### src/rtl/cpu_mem_pkg.sv
// Shared definitions for the instruction/data memory arbiter: FSM states,
// requester identity and default geometry.
package cpu_mem_pkg;

  localparam int MEM_LAT_DEF = 4;
  localparam int AW_DEF      = 16;
  localparam int DW_DEF      = 16;
  localparam int CNT_W       = 4;

  typedef enum logic [1:0] {
    ST_IDLE   = 2'd0,
    ST_ACCESS = 2'd1,
    ST_DONE   = 2'd2
  } arb_state_e;

  typedef enum logic {
    OWN_FETCH = 1'b0,
    OWN_DATA  = 1'b1
  } owner_e;

endpackage

### src/rtl/mem_lat_cnt.sv
// Memory-latency down-counter: loads a preset, counts down to zero and holds
// there, exposing a zero flag.
module mem_lat_cnt
  import cpu_mem_pkg::*;
(
  input  logic             clk,
  input  logic             rst_n,
  input  logic             load_i,
  input  logic [CNT_W-1:0] load_val_i,
  input  logic             dec_i,
  output logic             zero_o
);

  logic [CNT_W-1:0] cnt_q, cnt_d;

  always_comb begin
    cnt_d = cnt_q;
    if (load_i) begin
      cnt_d = load_val_i;
    end else if (dec_i && (cnt_q != '0)) begin
      cnt_d = cnt_q - 1'b1;
    end
  end

  always_ff @(posedge clk) begin
    if (!rst_n) begin
      cnt_q <= '0;
    end else begin
      cnt_q <= cnt_d;
    end
  end

  assign zero_o = (cnt_q == '0);

endmodule

### src/rtl/mem_arbiter.sv
// Single-port memory arbiter between instruction fetch and data access.
// Data requests win over fetch; each access runs IDLE -> ACCESS -> DONE.
module mem_arbiter
  import cpu_mem_pkg::*;
#(
  parameter int MEM_LAT = MEM_LAT_DEF,
  parameter int AW      = AW_DEF,
  parameter int DW      = DW_DEF
) (
  input  logic          clk,
  input  logic          rst_n,
  input  logic          i_req,
  input  logic [AW-1:0] i_addr,
  output logic          i_rdy,
  output logic [DW-1:0] i_data,
  input  logic          d_re,
  input  logic          d_we,
  input  logic [AW-1:0] d_addr,
  input  logic [DW-1:0] d_wdata,
  output logic          d_rdy,
  output logic [DW-1:0] d_rdata,
  output logic          mem_en,
  output logic          mem_we,
  output logic [AW-1:0] mem_addr,
  output logic [DW-1:0] mem_wdata,
  input  logic [DW-1:0] mem_rdata,
  output logic          stall_if,
  output logic          stall_mem,
  output logic          err
);

  arb_state_e    state_q;
  owner_e        owner_q;
  logic          mem_en_q, mem_we_q;
  logic [AW-1:0] mem_addr_q;
  logic [DW-1:0] mem_wdata_q;
  logic          i_rdy_q, d_rdy_q;
  logic [DW-1:0] i_data_q, d_rdata_q;
  logic          err_q;

  logic d_req;
  logic grant;
  logic cnt_zero;

  assign d_req = d_re | d_we;
  assign grant = (state_q == ST_IDLE) && (d_req || i_req);

  mem_lat_cnt u_cnt (
    .clk       (clk),
    .rst_n     (rst_n),
    .load_i    (grant),
    .load_val_i(CNT_W'(MEM_LAT - 1)),
    .dec_i     (state_q == ST_ACCESS),
    .zero_o    (cnt_zero)
  );

  always_ff @(posedge clk) begin
    if (!rst_n) begin
      state_q     <= ST_IDLE;
      owner_q     <= OWN_FETCH;
      mem_en_q    <= 1'b0;
      mem_we_q    <= 1'b0;
      mem_addr_q  <= '0;
      mem_wdata_q <= '0;
      i_rdy_q     <= 1'b0;
      d_rdy_q     <= 1'b0;
      i_data_q    <= '0;
      d_rdata_q   <= '0;
      err_q       <= 1'b0;
    end else begin
      i_rdy_q <= 1'b0;
      d_rdy_q <= 1'b0;
      case (state_q)
        ST_IDLE: begin
          if (grant) begin
            state_q  <= ST_ACCESS;
            mem_en_q <= 1'b1;
            if (d_req) begin
              // A simultaneous read+write is treated as a write and flagged.
              owner_q     <= OWN_DATA;
              mem_addr_q  <= d_addr;
              mem_wdata_q <= d_wdata;
              mem_we_q    <= d_we;
              if (d_re && d_we) begin
                err_q <= 1'b1;
              end
            end else begin
              owner_q     <= OWN_FETCH;
              mem_addr_q  <= i_addr;
              mem_wdata_q <= '0;
              mem_we_q    <= 1'b0;
            end
          end
        end
        ST_ACCESS: begin
          if (cnt_zero) begin
            state_q  <= ST_DONE;
            mem_en_q <= 1'b0;
            mem_we_q <= 1'b0;
            if (owner_q == OWN_DATA) begin
              d_rdata_q <= mem_rdata;
              d_rdy_q   <= 1'b1;
            end else begin
              i_data_q <= mem_rdata;
              i_rdy_q  <= 1'b1;
            end
          end
        end
        ST_DONE: begin
          state_q <= ST_IDLE;
        end
        default: begin
          state_q <= ST_IDLE;
        end
      endcase
    end
  end

  assign mem_en    = mem_en_q;
  assign mem_we    = mem_we_q;
  assign mem_addr  = mem_addr_q;
  assign mem_wdata = mem_wdata_q;
  assign i_rdy     = i_rdy_q;
  assign d_rdy     = d_rdy_q;
  assign i_data    = i_data_q;
  assign d_rdata   = d_rdata_q;
  assign err       = err_q;

  assign stall_if  = i_req & ~i_rdy_q;
  assign stall_mem = d_req & ~d_rdy_q;

endmodule

### config.mk
export PLATFORM = asap7
export DESIGN_NAME = mem_arbiter
export DESIGN_NICKNAME = d
export VERILOG_FILES = /design/src/rtl/cpu_mem_pkg.sv /design/src/rtl/mem_lat_cnt.sv /design/src/rtl/mem_arbiter.sv
export SDC_FILE = /design/constraint.sdc
export NUM_CORES = 1
export LEC_CHECK = 0
export BUFFER_PORTS_ARGS = -buffer_cell BUFx2_ASAP7_75t_R
export CORE_ASPECT_RATIO = 1.2
export CORE_MARGIN = 0.5
export CORE_UTILIZATION = 40
export CORNER = WC
export CTS_BUF_LIST = BUFx2_ASAP7_75t_R
export DETAILED_ROUTE_END_ITERATION = 6
export GPL_TIMING_DRIVEN = 0
export HOLD_SLACK_MARGIN = 10.0
export MAX_ROUTING_LAYER = M5
export PLACE_DENSITY = 0.66
export SYNTH_ARGS = -nofsm -noshare
export SYNTH_HDL_FRONTEND = slang
export SYNTH_SLANG_ARGS = --single-unit
### constraint.sdc
# times in ps, capacitances in fF
create_clock -name clk -period 1192 [get_ports clk]
set_clock_uncertainty 10 [all_clocks]
set_input_delay 119.2 -clock clk [delete_from_list [all_inputs] [get_ports clk]]
set_output_delay 119.2 -clock clk [all_outputs]
set_load 5 [all_outputs]
==> run metrics, run 1 <==
status finished clean; top-count cell post-synth DFFHQNx1; Setup crit end kind primary output; IO Pins 140; setup violators final 0; FP Rows 46; Final period util 0.4130; WL M3 528 um; RePlAce Congestion around 0.6; Crit path arrival time 363 ps; All-Layer GR Usage 0.1099; unrepaired setup endpoints after global routing no; number of failing hold endpoints at the final stage 0; Mapped Cells 423; WL per Instance roughly 1.6 um; vias per cell 5.821; startpoint types input pin; CP max stage delay around 53 ps; Final HPWL DP 834.7 um; gr ovfl total 0; core region area about 130 sq um; count of different cell masters after synthesis 22; worst hold path class in -> reg; worst endpoint required time about 1100 ps; post-synthesis async set-or-reset flop share 0; Initial Utilization 0.4113; leakage power total 1017 nW; Initial DRC Count a little under 70; cts repair resizes 0; worst-skew pair later-pin latency 97 ps; clock root buffer BUFx2; largest cells by area after synthesis DFFHQNx1 (41%), OA211x2 (11%), BUFx6f (8.7%); synth cell count leaders DFFHQNx1 (76), INVx1 (74), NAND2x1 (50); Slew HR 0.7136; total CTS buffers 9; Routed Antenna Nets 0; Mapped Nets 492; largest net degree at the start of global routing 13; most frequent CP cell BUFx2; final core utilization 0.5182; Die Ht 13.67 um; worst-case clock buffer depth 2; Horiz. Die Dim 11.56 um; First-pass DRT Iterations 3; H-tree Lvls 3; Yosys Warn Count 1; main flop type after synthesis DFFHQNx1; NumNets Final 642; Overall Power 0.0001512 W; Slew Limit Fails 0; dpl cell area between 60 and 70 sq um; die area roughly 160 sq um; worst slack, placed ~700 ps; Setup CP Type in -> out; Netlist Area Pre-Place 53.51 sq um; critical path fanouts, max 10; max-cap viol count 0; WL M2 about 410 um; share of the synthesized area in the top cell type 0.4142; first-pass GRT wire length 1.706 mm; CP max-delay cell BUFx2; IO Port Bufs ~140; maximum operating frequency 2031 MHz; share of cells above drive strength 1 0.5606; worst path cell trace BUFx2 > OR2x2 > BUFx3 > BUFx2 > AND2x2 > BUFx2; CTS tree done; post-synthesis sequential area ratio 0.4142; WL M4 76 um; Total Neg Setup Slack 0 ps; drt drc 0; Clock Sinks 76; most area-hungry cell type in the Yosys netlist DFFHQNx1; Peak VDD IR 0.9632 mV; Diodes inserted 0; routed via count 3,900; Tightest Pin Transition 91.64 ps; number of setup buffers added after CTS 0; clock-pin slew on the worst setup and hold paths between 50 and 60 ps; number of global-route vias before repair roughly 4,000; setup ws final 699.7 ps; register bit total from synthesis 76; Final Instance Area 67.42 sq um; hold_buf cts 0; Final min period slightly below 500 ps; PwrDens 2242 nW/um^2; routed wire length 1.085 mm; synthesis-to-finish area growth 25.99%; Mean Syn Cell Area ~0.13 sq um
==> worst max-delay path, delay by kind of cell <==
family	cells	cell delay (ps)
AND/OR/NAND/NOR	2	80
buffers and inverters	4	162
==> layout by cell type (no fill, tap or decap) <==
master    synthesis  layout
DFFHQNx1         76      76
OA21x2            6       6
NOR2x1            2       2
OR2x2             1       1
OA211x2          49      49
BUFx3             7       7
OR5x1             2       2
NAND2x2           1       1
INVx2             0       6
OAI21x1           2       2
AO32x1           16      16
AND3x1            7       7
BUFx12f           4       4
AND2x2           23      23
AND5x1            1       1
BUFx2            46     194
INVx4             0       1
NAND2x1          50      50
INVx1            74      74
AOI21x1           1       1
BUFx6f           32      32
NOR3x1            1       1
AO21x1           19      19
OR4x1             3       3
==> state kept, by name (all words and copies together), names as in the netlist, 2 cells and up <==
register     cells
d_rdata         16
i_data          16
mem_addr        16
mem_wdata       16
state_q          2
u_cnt.cnt_q      4
==> cell type report <==
cell class | count | area (sq um)
sequential | 76 | 22.16
timing repair buffer | 139 | 10.13
clock inverter | 7 | 0.4374
clock buffer | 9 | 0.6561
multi-input combinational | 184 | 18.43
inverter | 74 | 3.237
buffer | 89 | 9.681
tap | 92 | 2.683
fill | 731 | 62.69
==> power by group <==
group	switching (W)	leakage [nW]	total, W	internal (W)
Sequential	0.00000378	206	0.0000720	0.0000681
Combinational	0.0000255	797	0.0000515	0.0000252
Clock	0.0000203	14.1	0.0000276	0.00000737
Total	0.0000495	1020	0.000151	0.000101
==> metrics by stage <==
step | hold WS (ps) | cells
floorplan | 75.06 | 423
global placement | 84.38 | 654
detailed placement | 83.61 | 654
CTS | 55.52 | 670
global route | 48.36 | 670
finish | 59.97 | 670
==> cell families after synthesis <==
logic type,Yosys count,share of synthesized area
compound gates,93,0.1907
buf+inv,163,0.2414
flops,76,0.4142
simple gates,91,0.1537
==> worst paths after layout <==
check	start	endpoint	slack, ps	cells after the start
setup / recovery	d_re	stall_mem	700	6
hold / removal	d_wdata[15]	mem_wdata[15]	60	3
setup reg to reg	state_q[1]	i_data[7]	762	7
hold reg to reg	owner_q	i_rdy	77	1
==> per-layer routing <==
metal | share of wire | GRT usage | vias to the layer above
M3 | 0.49 | 0.1738 | 237
M7 | 0 | - | -
M4 | 0.070 | 0.02390 | 88
M2 | 0.38 | 0.1758 | 1969
M1 | - | - | 1606
M6 | 0 | - | 0
M5 | 0.061 | 0.03931 | 0
(Power assumes the default switching activity.)
==> run 2, diff against run 1 <==
--- a/config.mk
+++ b/config.mk
@@ -5,6 +5,7 @@
 export SDC_FILE = /design/constraint.sdc
 export NUM_CORES = 1
 export LEC_CHECK = 0
+export ABC_AREA = 1
 export BUFFER_PORTS_ARGS = -buffer_cell BUFx2_ASAP7_75t_R
 export CORE_ASPECT_RATIO = 1.2
 export CORE_MARGIN = 0.5
==> constraint.sdc (replaced) <==
# times in ps, capacitances in fF
create_clock -name clk -period 480 [get_ports clk]
set_clock_uncertainty 10 [all_clocks]
set_input_delay 48 -clock clk [delete_from_list [all_inputs] [get_ports clk]]
set_output_delay 48 -clock clk [all_outputs]
set_load 5 [all_outputs]
==> run metrics, run 2 <==
worst-case clock buffer depth 2 (unchanged); clock-pin slew on the worst setup and hold paths 57 ps (+2 ps); WL M4 89 um (+17%); synthesis-to-finish area growth 41.07%; Final Instance Area 77.07 sq um (+14%); count of different cell masters after synthesis 15 (-32%); NumNets Final 785 (+22%); most frequent cells in the layout BUFx2 (287), INVx1 (94), DFFHQNx1 (76); main flop type after synthesis DFFHQNx1; IO Pins 140 (unchanged); post-synthesis simple-gate area fraction 0.1815 (+0.02780); Yosys Warn Count 1 (unchanged); Initial DRC Count 25 (-63%); post-synthesis sequential area ratio 0.4057 (-0.008511); Peak VDD IR 2.053 mV (+110%); All-Layer GR Usage 0.1192 (+0.009316); Mapped Nets 519 (+5.5%); RePlAce Congestion 0.5649 (-3.2%); top sig layer M5; WL M3 589 um (+12%); Final period util 0.8572; IO Port Bufs 138 (-0.72%); placed insts 682 (+4.3%); PwrDens 4899 nW/um^2 (+120%); dpl cell area 67.43 sq um (+1.7%); number of global-route vias before repair 4,736 (+21%); Horiz. Die Dim 11.67 um (+0.95%); Slew Limit Fails 0 (unchanged); main combinational cell family by area after synthesis compound AO/OA/AOI/OAI gates; Netlist Area Pre-Place 54.63 sq um (+2.1%); Clock Sinks 76 (unchanged); most area-hungry cell type in the Yosys netlist DFFHQNx1; Initial Utilization 0.4068 (-0.004503); H-tree Lvls 3 (unchanged); CP max-delay cell DFFHQNx1; Tightest Pin Transition 129.6 ps (+37.97 ps); WL per Instance 1.426 um (-12%); share of cells above drive strength 1 0.4993 (-0.06125); maximum operating frequency between 2000 and 2500 MHz; number of failing hold endpoints at the final stage 0 (unchanged); FP Rows 47 (+2.2%); FF-to-FF setup slack 69 ps (-693 ps); share of the synthesized area in the top cell type 0.4057 (-0.008511); first-pass GRT wire length 1.944 mm (+14%); largest net degree at the start of global routing 13 (unchanged); setup violators final 0 (unchanged); Setup CP Type reg -> reg; most frequent CP cell NOR2x2; Mapped Cells 450 (+6.4%); WL M2 427 um (+3.1%); unrepaired setup endpoints after global routing no; core region area 134.3 sq um (+3.2%); Total Neg Setup Slack 0 ps (unchanged); Setup crit end kind register; vias per cell 5.537 (-4.9%); setup ws final 68.57 ps (-631.2 ps); Final Non-Filler Cells 815 (+22%); top-count cell post-synth INVx1; synth cell count leaders INVx1 (94), DFFHQNx1 (76), AOI21x1 (57); Final min period 411.4 ps; die area 161.0 sq um (+1.9%); Final HPWL DP 853.7 um (+2.3%); worst-skew pair later-pin latency 97 ps (about the same); CP max stage delay 113 ps (+60 ps); post-synthesis async set-or-reset flop share 0 (unchanged); total CTS buffers 9 (unchanged); Routed Antenna Nets 0 (unchanged); worst slack, placed 80.06 ps (-620.0 ps); Crit path arrival time 474 ps (+111 ps); register bit total from synthesis 76 (unchanged); leakage power total 931.1 nW (-8.5%); critical path fanouts, max 10 (unchanged); post-synthesis compound-gate area fraction 0.3008 (+0.1100); routed via count 4,513 (+16%); status finished clean; drt drc 0 (unchanged); worst path cell trace INVx2 > NOR2x2 > NAND2x2 > NOR2x2 > BUFx6f > NAND2x1 > AOI21x1; First-pass DRT Iterations 2 (-1); xor and xnor area share after synthesis 0 (unchanged); max-cap viol count 0 (unchanged); routed wire length 1.162 mm (+7.1%); commonest non-fill, non-tap cell in the layout BUFx2; worst hold path class in -> reg; Adder-Cell Fraction of Synth Area 0 (unchanged); Die Ht 13.80 um (+0.97%); Fill cells 741 (+1.4%); largest cells by area after synthesis DFFHQNx1 (41%), AOI21x1 (12%), OAI21x1 (11%); Slew HR 0.5950 (-0.1187); Mean Syn Cell Area 0.1214 sq um (-4.0%); startpoint types register; Diodes inserted 0 (unchanged); clock root buffer BUFx2; worst endpoint required time 542 ps (-521 ps); hold_ws 23.35 ps (-36.62 ps); CTS tree done; gr ovfl total 0 (unchanged)
[run 2: final timing paths]
check | cells after the start | from | to
max | 7 | state_q[1] | i_data[11]
min reg2reg | 1 | u_cnt.cnt_q[1] | u_cnt.cnt_q[1]
max reg2reg | 7 | state_q[1] | i_data[11]
min | 4 | d_wdata[9] | mem_wdata[9]
[run 2: logic make-up (layout without fill, tap and decap cells)]
family	after synthesis	after routing
buffers and inverters	120	391
and+or+nand+nor	108	108
DFF	76	76
AOI/OAI and AO/OA	146	146
[run 2: timing repair]
item | in CTS | in global routing
gates resized for setup | 0 | 0
endpoints found under the hold margin | 66 | 11
setup buffers | 0 | 0
hold buffers | 111 | 6
[run 2: routing by layer]
layer | up-vias | global-route usage
M7 | - | -
M6 | 0 | -
M5 | 0 | 0.03612
M4 | 77 | 0.02942
M3 | 225 | 0.1938
M2 | 2298 | 0.1867
M1 | 1913 | -
[run 2: critical path, delay by kind of cell, from the launching register on]
kind | cells | cell delay [ps]
AO/OA/AOI/OAI | 1 | 18
buffers and inverters | 2 | 76
flip-flops | 1 | 113
AND/OR/NAND/NOR | 4 | 165
[run 2: layout make-up]
class	count	area [sq um]	area share
clock buffer	10	0.7290	0.009459
buffer	24	1.895	0.02459
clock inverter	6	0.3791	0.004919
timing repair buffer	255	18.59	0.2412
sequential	76	22.16	0.2876
multi-input combinational	254	26.35	0.3418
inverter	96	4.228	0.05486
tap	94	2.741	0.03557
[run 2: per-stage QoR]
step	utilization	total power [W]
3_3_place_gp	0.5021	0.0002996
5_1_grt	0.5738	0.0003917
6_report	0.5738	0.0003776
4_1_cts	0.5706	0.0003804
2_1_floorplan	-	0.0002700
3_5_place_dp	0.5021	0.0003005
[run 2: report_power, final]
part	internal [W]	total [W]	switching, W
Clock	0.0000194	0.0000686	0.0000492
Combinational	0.0000537	0.000137	0.0000826
Sequential	0.000165	0.000172	0.00000625
==> run 3, diff against run 2 <==
--- a/config.mk
+++ b/config.mk
@@ -7,16 +7,19 @@
 export LEC_CHECK = 0
 export ABC_AREA = 1
 export BUFFER_PORTS_ARGS = -buffer_cell BUFx2_ASAP7_75t_R
+export CELL_PAD_IN_SITES_DETAIL_PLACEMENT = 0
+export CELL_PAD_IN_SITES_GLOBAL_PLACEMENT = 2
 export CORE_ASPECT_RATIO = 1.2
 export CORE_MARGIN = 0.5
-export CORE_UTILIZATION = 40
+export CORE_UTILIZATION = 32
 export CORNER = WC
 export CTS_BUF_LIST = BUFx2_ASAP7_75t_R
+export CTS_CLUSTER_SIZE = 12
 export DETAILED_ROUTE_END_ITERATION = 6
 export GPL_TIMING_DRIVEN = 0
 export HOLD_SLACK_MARGIN = 10.0
 export MAX_ROUTING_LAYER = M5
-export PLACE_DENSITY = 0.66
+export PLACE_DENSITY = 0.83
 export SYNTH_ARGS = -nofsm -noshare
 export SYNTH_HDL_FRONTEND = slang
 export SYNTH_SLANG_ARGS = --single-unit
==> run metrics, run 3 (synthesis gave the netlist of run 2 again) <==
most frequent cells in the layout BUFx2 (299), INVx1 (94), DFFHQNx1 (76); max-cap viol count 0 (unchanged); worst path cell trace INVx2 > NOR2x2 > NAND2x2 > NOR2x2 > BUFx6f > NAND2x1 > AOI21x1; drt drc 0 (unchanged); routed wire length 1.161 mm (about the same); Slew Limit Fails 0 (unchanged); All-Layer GR Usage 0.09849 (-0.02069); commonest non-fill, non-tap cell in the layout BUFx2; Worst Path Buf+Inv 2 (unchanged); vias per cell 5.366 (-3.1%); routed via count 4,497 (-0.35%); CTS tree done; worst-skew pair later-pin latency 98 ps (+2 ps); Final period util 0.8681 (+0.01098); Routed Antenna Nets 0 (unchanged); Total Neg Setup Slack 0 ps (unchanged); unrepaired setup endpoints after global routing no; Clock Sinks 76 (unchanged); RePlAce Congestion 0.5562 (-1.5%); cts repair resizes 0 (unchanged); die area 197.9 sq um (+23%); leakage power total 947.8 nW (+1.8%); Final Instance Area 78.38 sq um (+1.7%); number of setup buffers added after CTS 0 (unchanged); synthesis-to-finish area growth 43.48%; Slew HR 0.6147 (+0.01971); Diodes inserted 0 (unchanged); Initial DRC Count 39 (+56%); maximum operating frequency 2400 MHz (-1.3%); total CTS buffers 9 (unchanged); IO Port Bufs 138 (unchanged); setup violators final 0 (unchanged); worst endpoint required time 543 ps (about the same); status finished clean; gr ovfl total 0 (unchanged); largest net degree at the start of global routing 14 (+1); dpl cell area 67.72 sq um (+0.43%); worst-case clock buffer depth 2 (unchanged); NumNets Final 798 (+1.7%); CP max stage delay 113 ps (about the same); critical path fanouts, max 10 (unchanged); Tightest Pin Transition 123.3 ps (-6.307 ps); Final HPWL DP 883.8 um (+3.5%); WL per Instance 1.385 um (-2.8%); worst hold path class in -> reg; First-pass DRT Iterations 3 (+1); hold_buf cts 117 (+5.4%); Die Ht 15.31 um (+11%); Initial Utilization 0.3275 (-0.07922); final core utilization 0.4699 (-0.1039); first-pass GRT wire length 1.922 mm (-1.1%); CP delay by family, top simple AND/OR/NAND/NOR gates; most frequent CP cell NOR2x2; startpoint types register; clock root buffer BUFx2; number of global-route vias before repair 4,581 (-3.3%); Setup crit end kind register; CP max-delay cell DFFHQNx1; core region area 166.8 sq um (+24%); Setup CP Type reg -> reg; Fill cells 912 (+23%); FP Rows 52 (+11%); H-tree Lvls 3 (unchanged); clock-pin slew on the worst setup and hold paths 62 ps (+5 ps); Crit path arrival time 480 ps (+6 ps); Final min period 416.7 ps (+5.271 ps); Horiz. Die Dim 12.93 um (+11%); share of cells above drive strength 1 0.5082 (+0.008868); number of failing hold endpoints at the final stage 0 (unchanged); Peak VDD IR 1.203 mV (-41%); PwrDens 4889 nW/um^2 (-0.21%); IO Pins 140 (unchanged)
run 3: power breakdown:
part / internal [W] / switching [W] / leakage [nW] / total [W]
clock: 0.0000198 / 0.0000527 / 16.3 / 0.0000726
sequential: 0.000166 / 0.00000631 / 204 / 0.000172
combinational: 0.0000552 / 0.0000827 / 727 / 0.000139
total: 0.000241 / 0.000142 / 948 / 0.000383
run 3: routing by layer:
layer / global-route usage / vias up / routed length, um
M4: 0.02824 / 67 / 85
M7: - / - / 0
M6: - / 0 / 0
M3: 0.1571 / 203 / 570
M1: - / 1939 / -
M5: 0.02487 / 0 / 45
M2: 0.1581 / 2288 / 458
run 3: worst register-to-register path, stage by stage, from the launching register on:
cell,delay (ps)
DFFHQNx1,113
INVx2,25
NOR2x2,42
NAND2x2,52
NOR2x2,56
BUFx6f,52
NAND2x1,22
AOI21x1,18
run 3: cell type report:
type	count	area [sq um]	share of cell area
buffer	24	1.895	0.02418
tap	104	3.033	0.03869
timing repair buffer	268	19.54	0.2493
inverter	96	4.228	0.05394
sequential	76	22.16	0.2827
clock buffer	9	0.6561	0.008371
multi-input combinational	254	26.35	0.3361
clock inverter	7	0.5249	0.006696
run 3: final timing paths:
path           startpoint          to  slack [ps]  depth (start not counted)
max            state_q[1]  d_rdata[7]          63                          7
min          mem_rdata[0]   i_data[0]          20                          5
max reg2reg    state_q[1]  d_rdata[7]          63                          7
min reg2reg    d_rdata[9]  d_rdata[9]          81                          3
run 3: metrics by stage:
step / hold WS, ps / instances / total power (W) / setup WS [ps]
2_1_floorplan: 51.42 / 450 / 0.0002700 / 114.6
3_3_place_gp: 82.37 / 692 / 0.0003001 / 79.98
3_5_place_dp: 83.15 / 692 / 0.0003006 / 78.36
4_1_cts: 13.19 / 825 / 0.0003856 / 64.29
5_1_grt: 10.02 / 838 / 0.0003985 / 44.59
6_report: 20.01 / 838 / 0.0003832 / 63.30
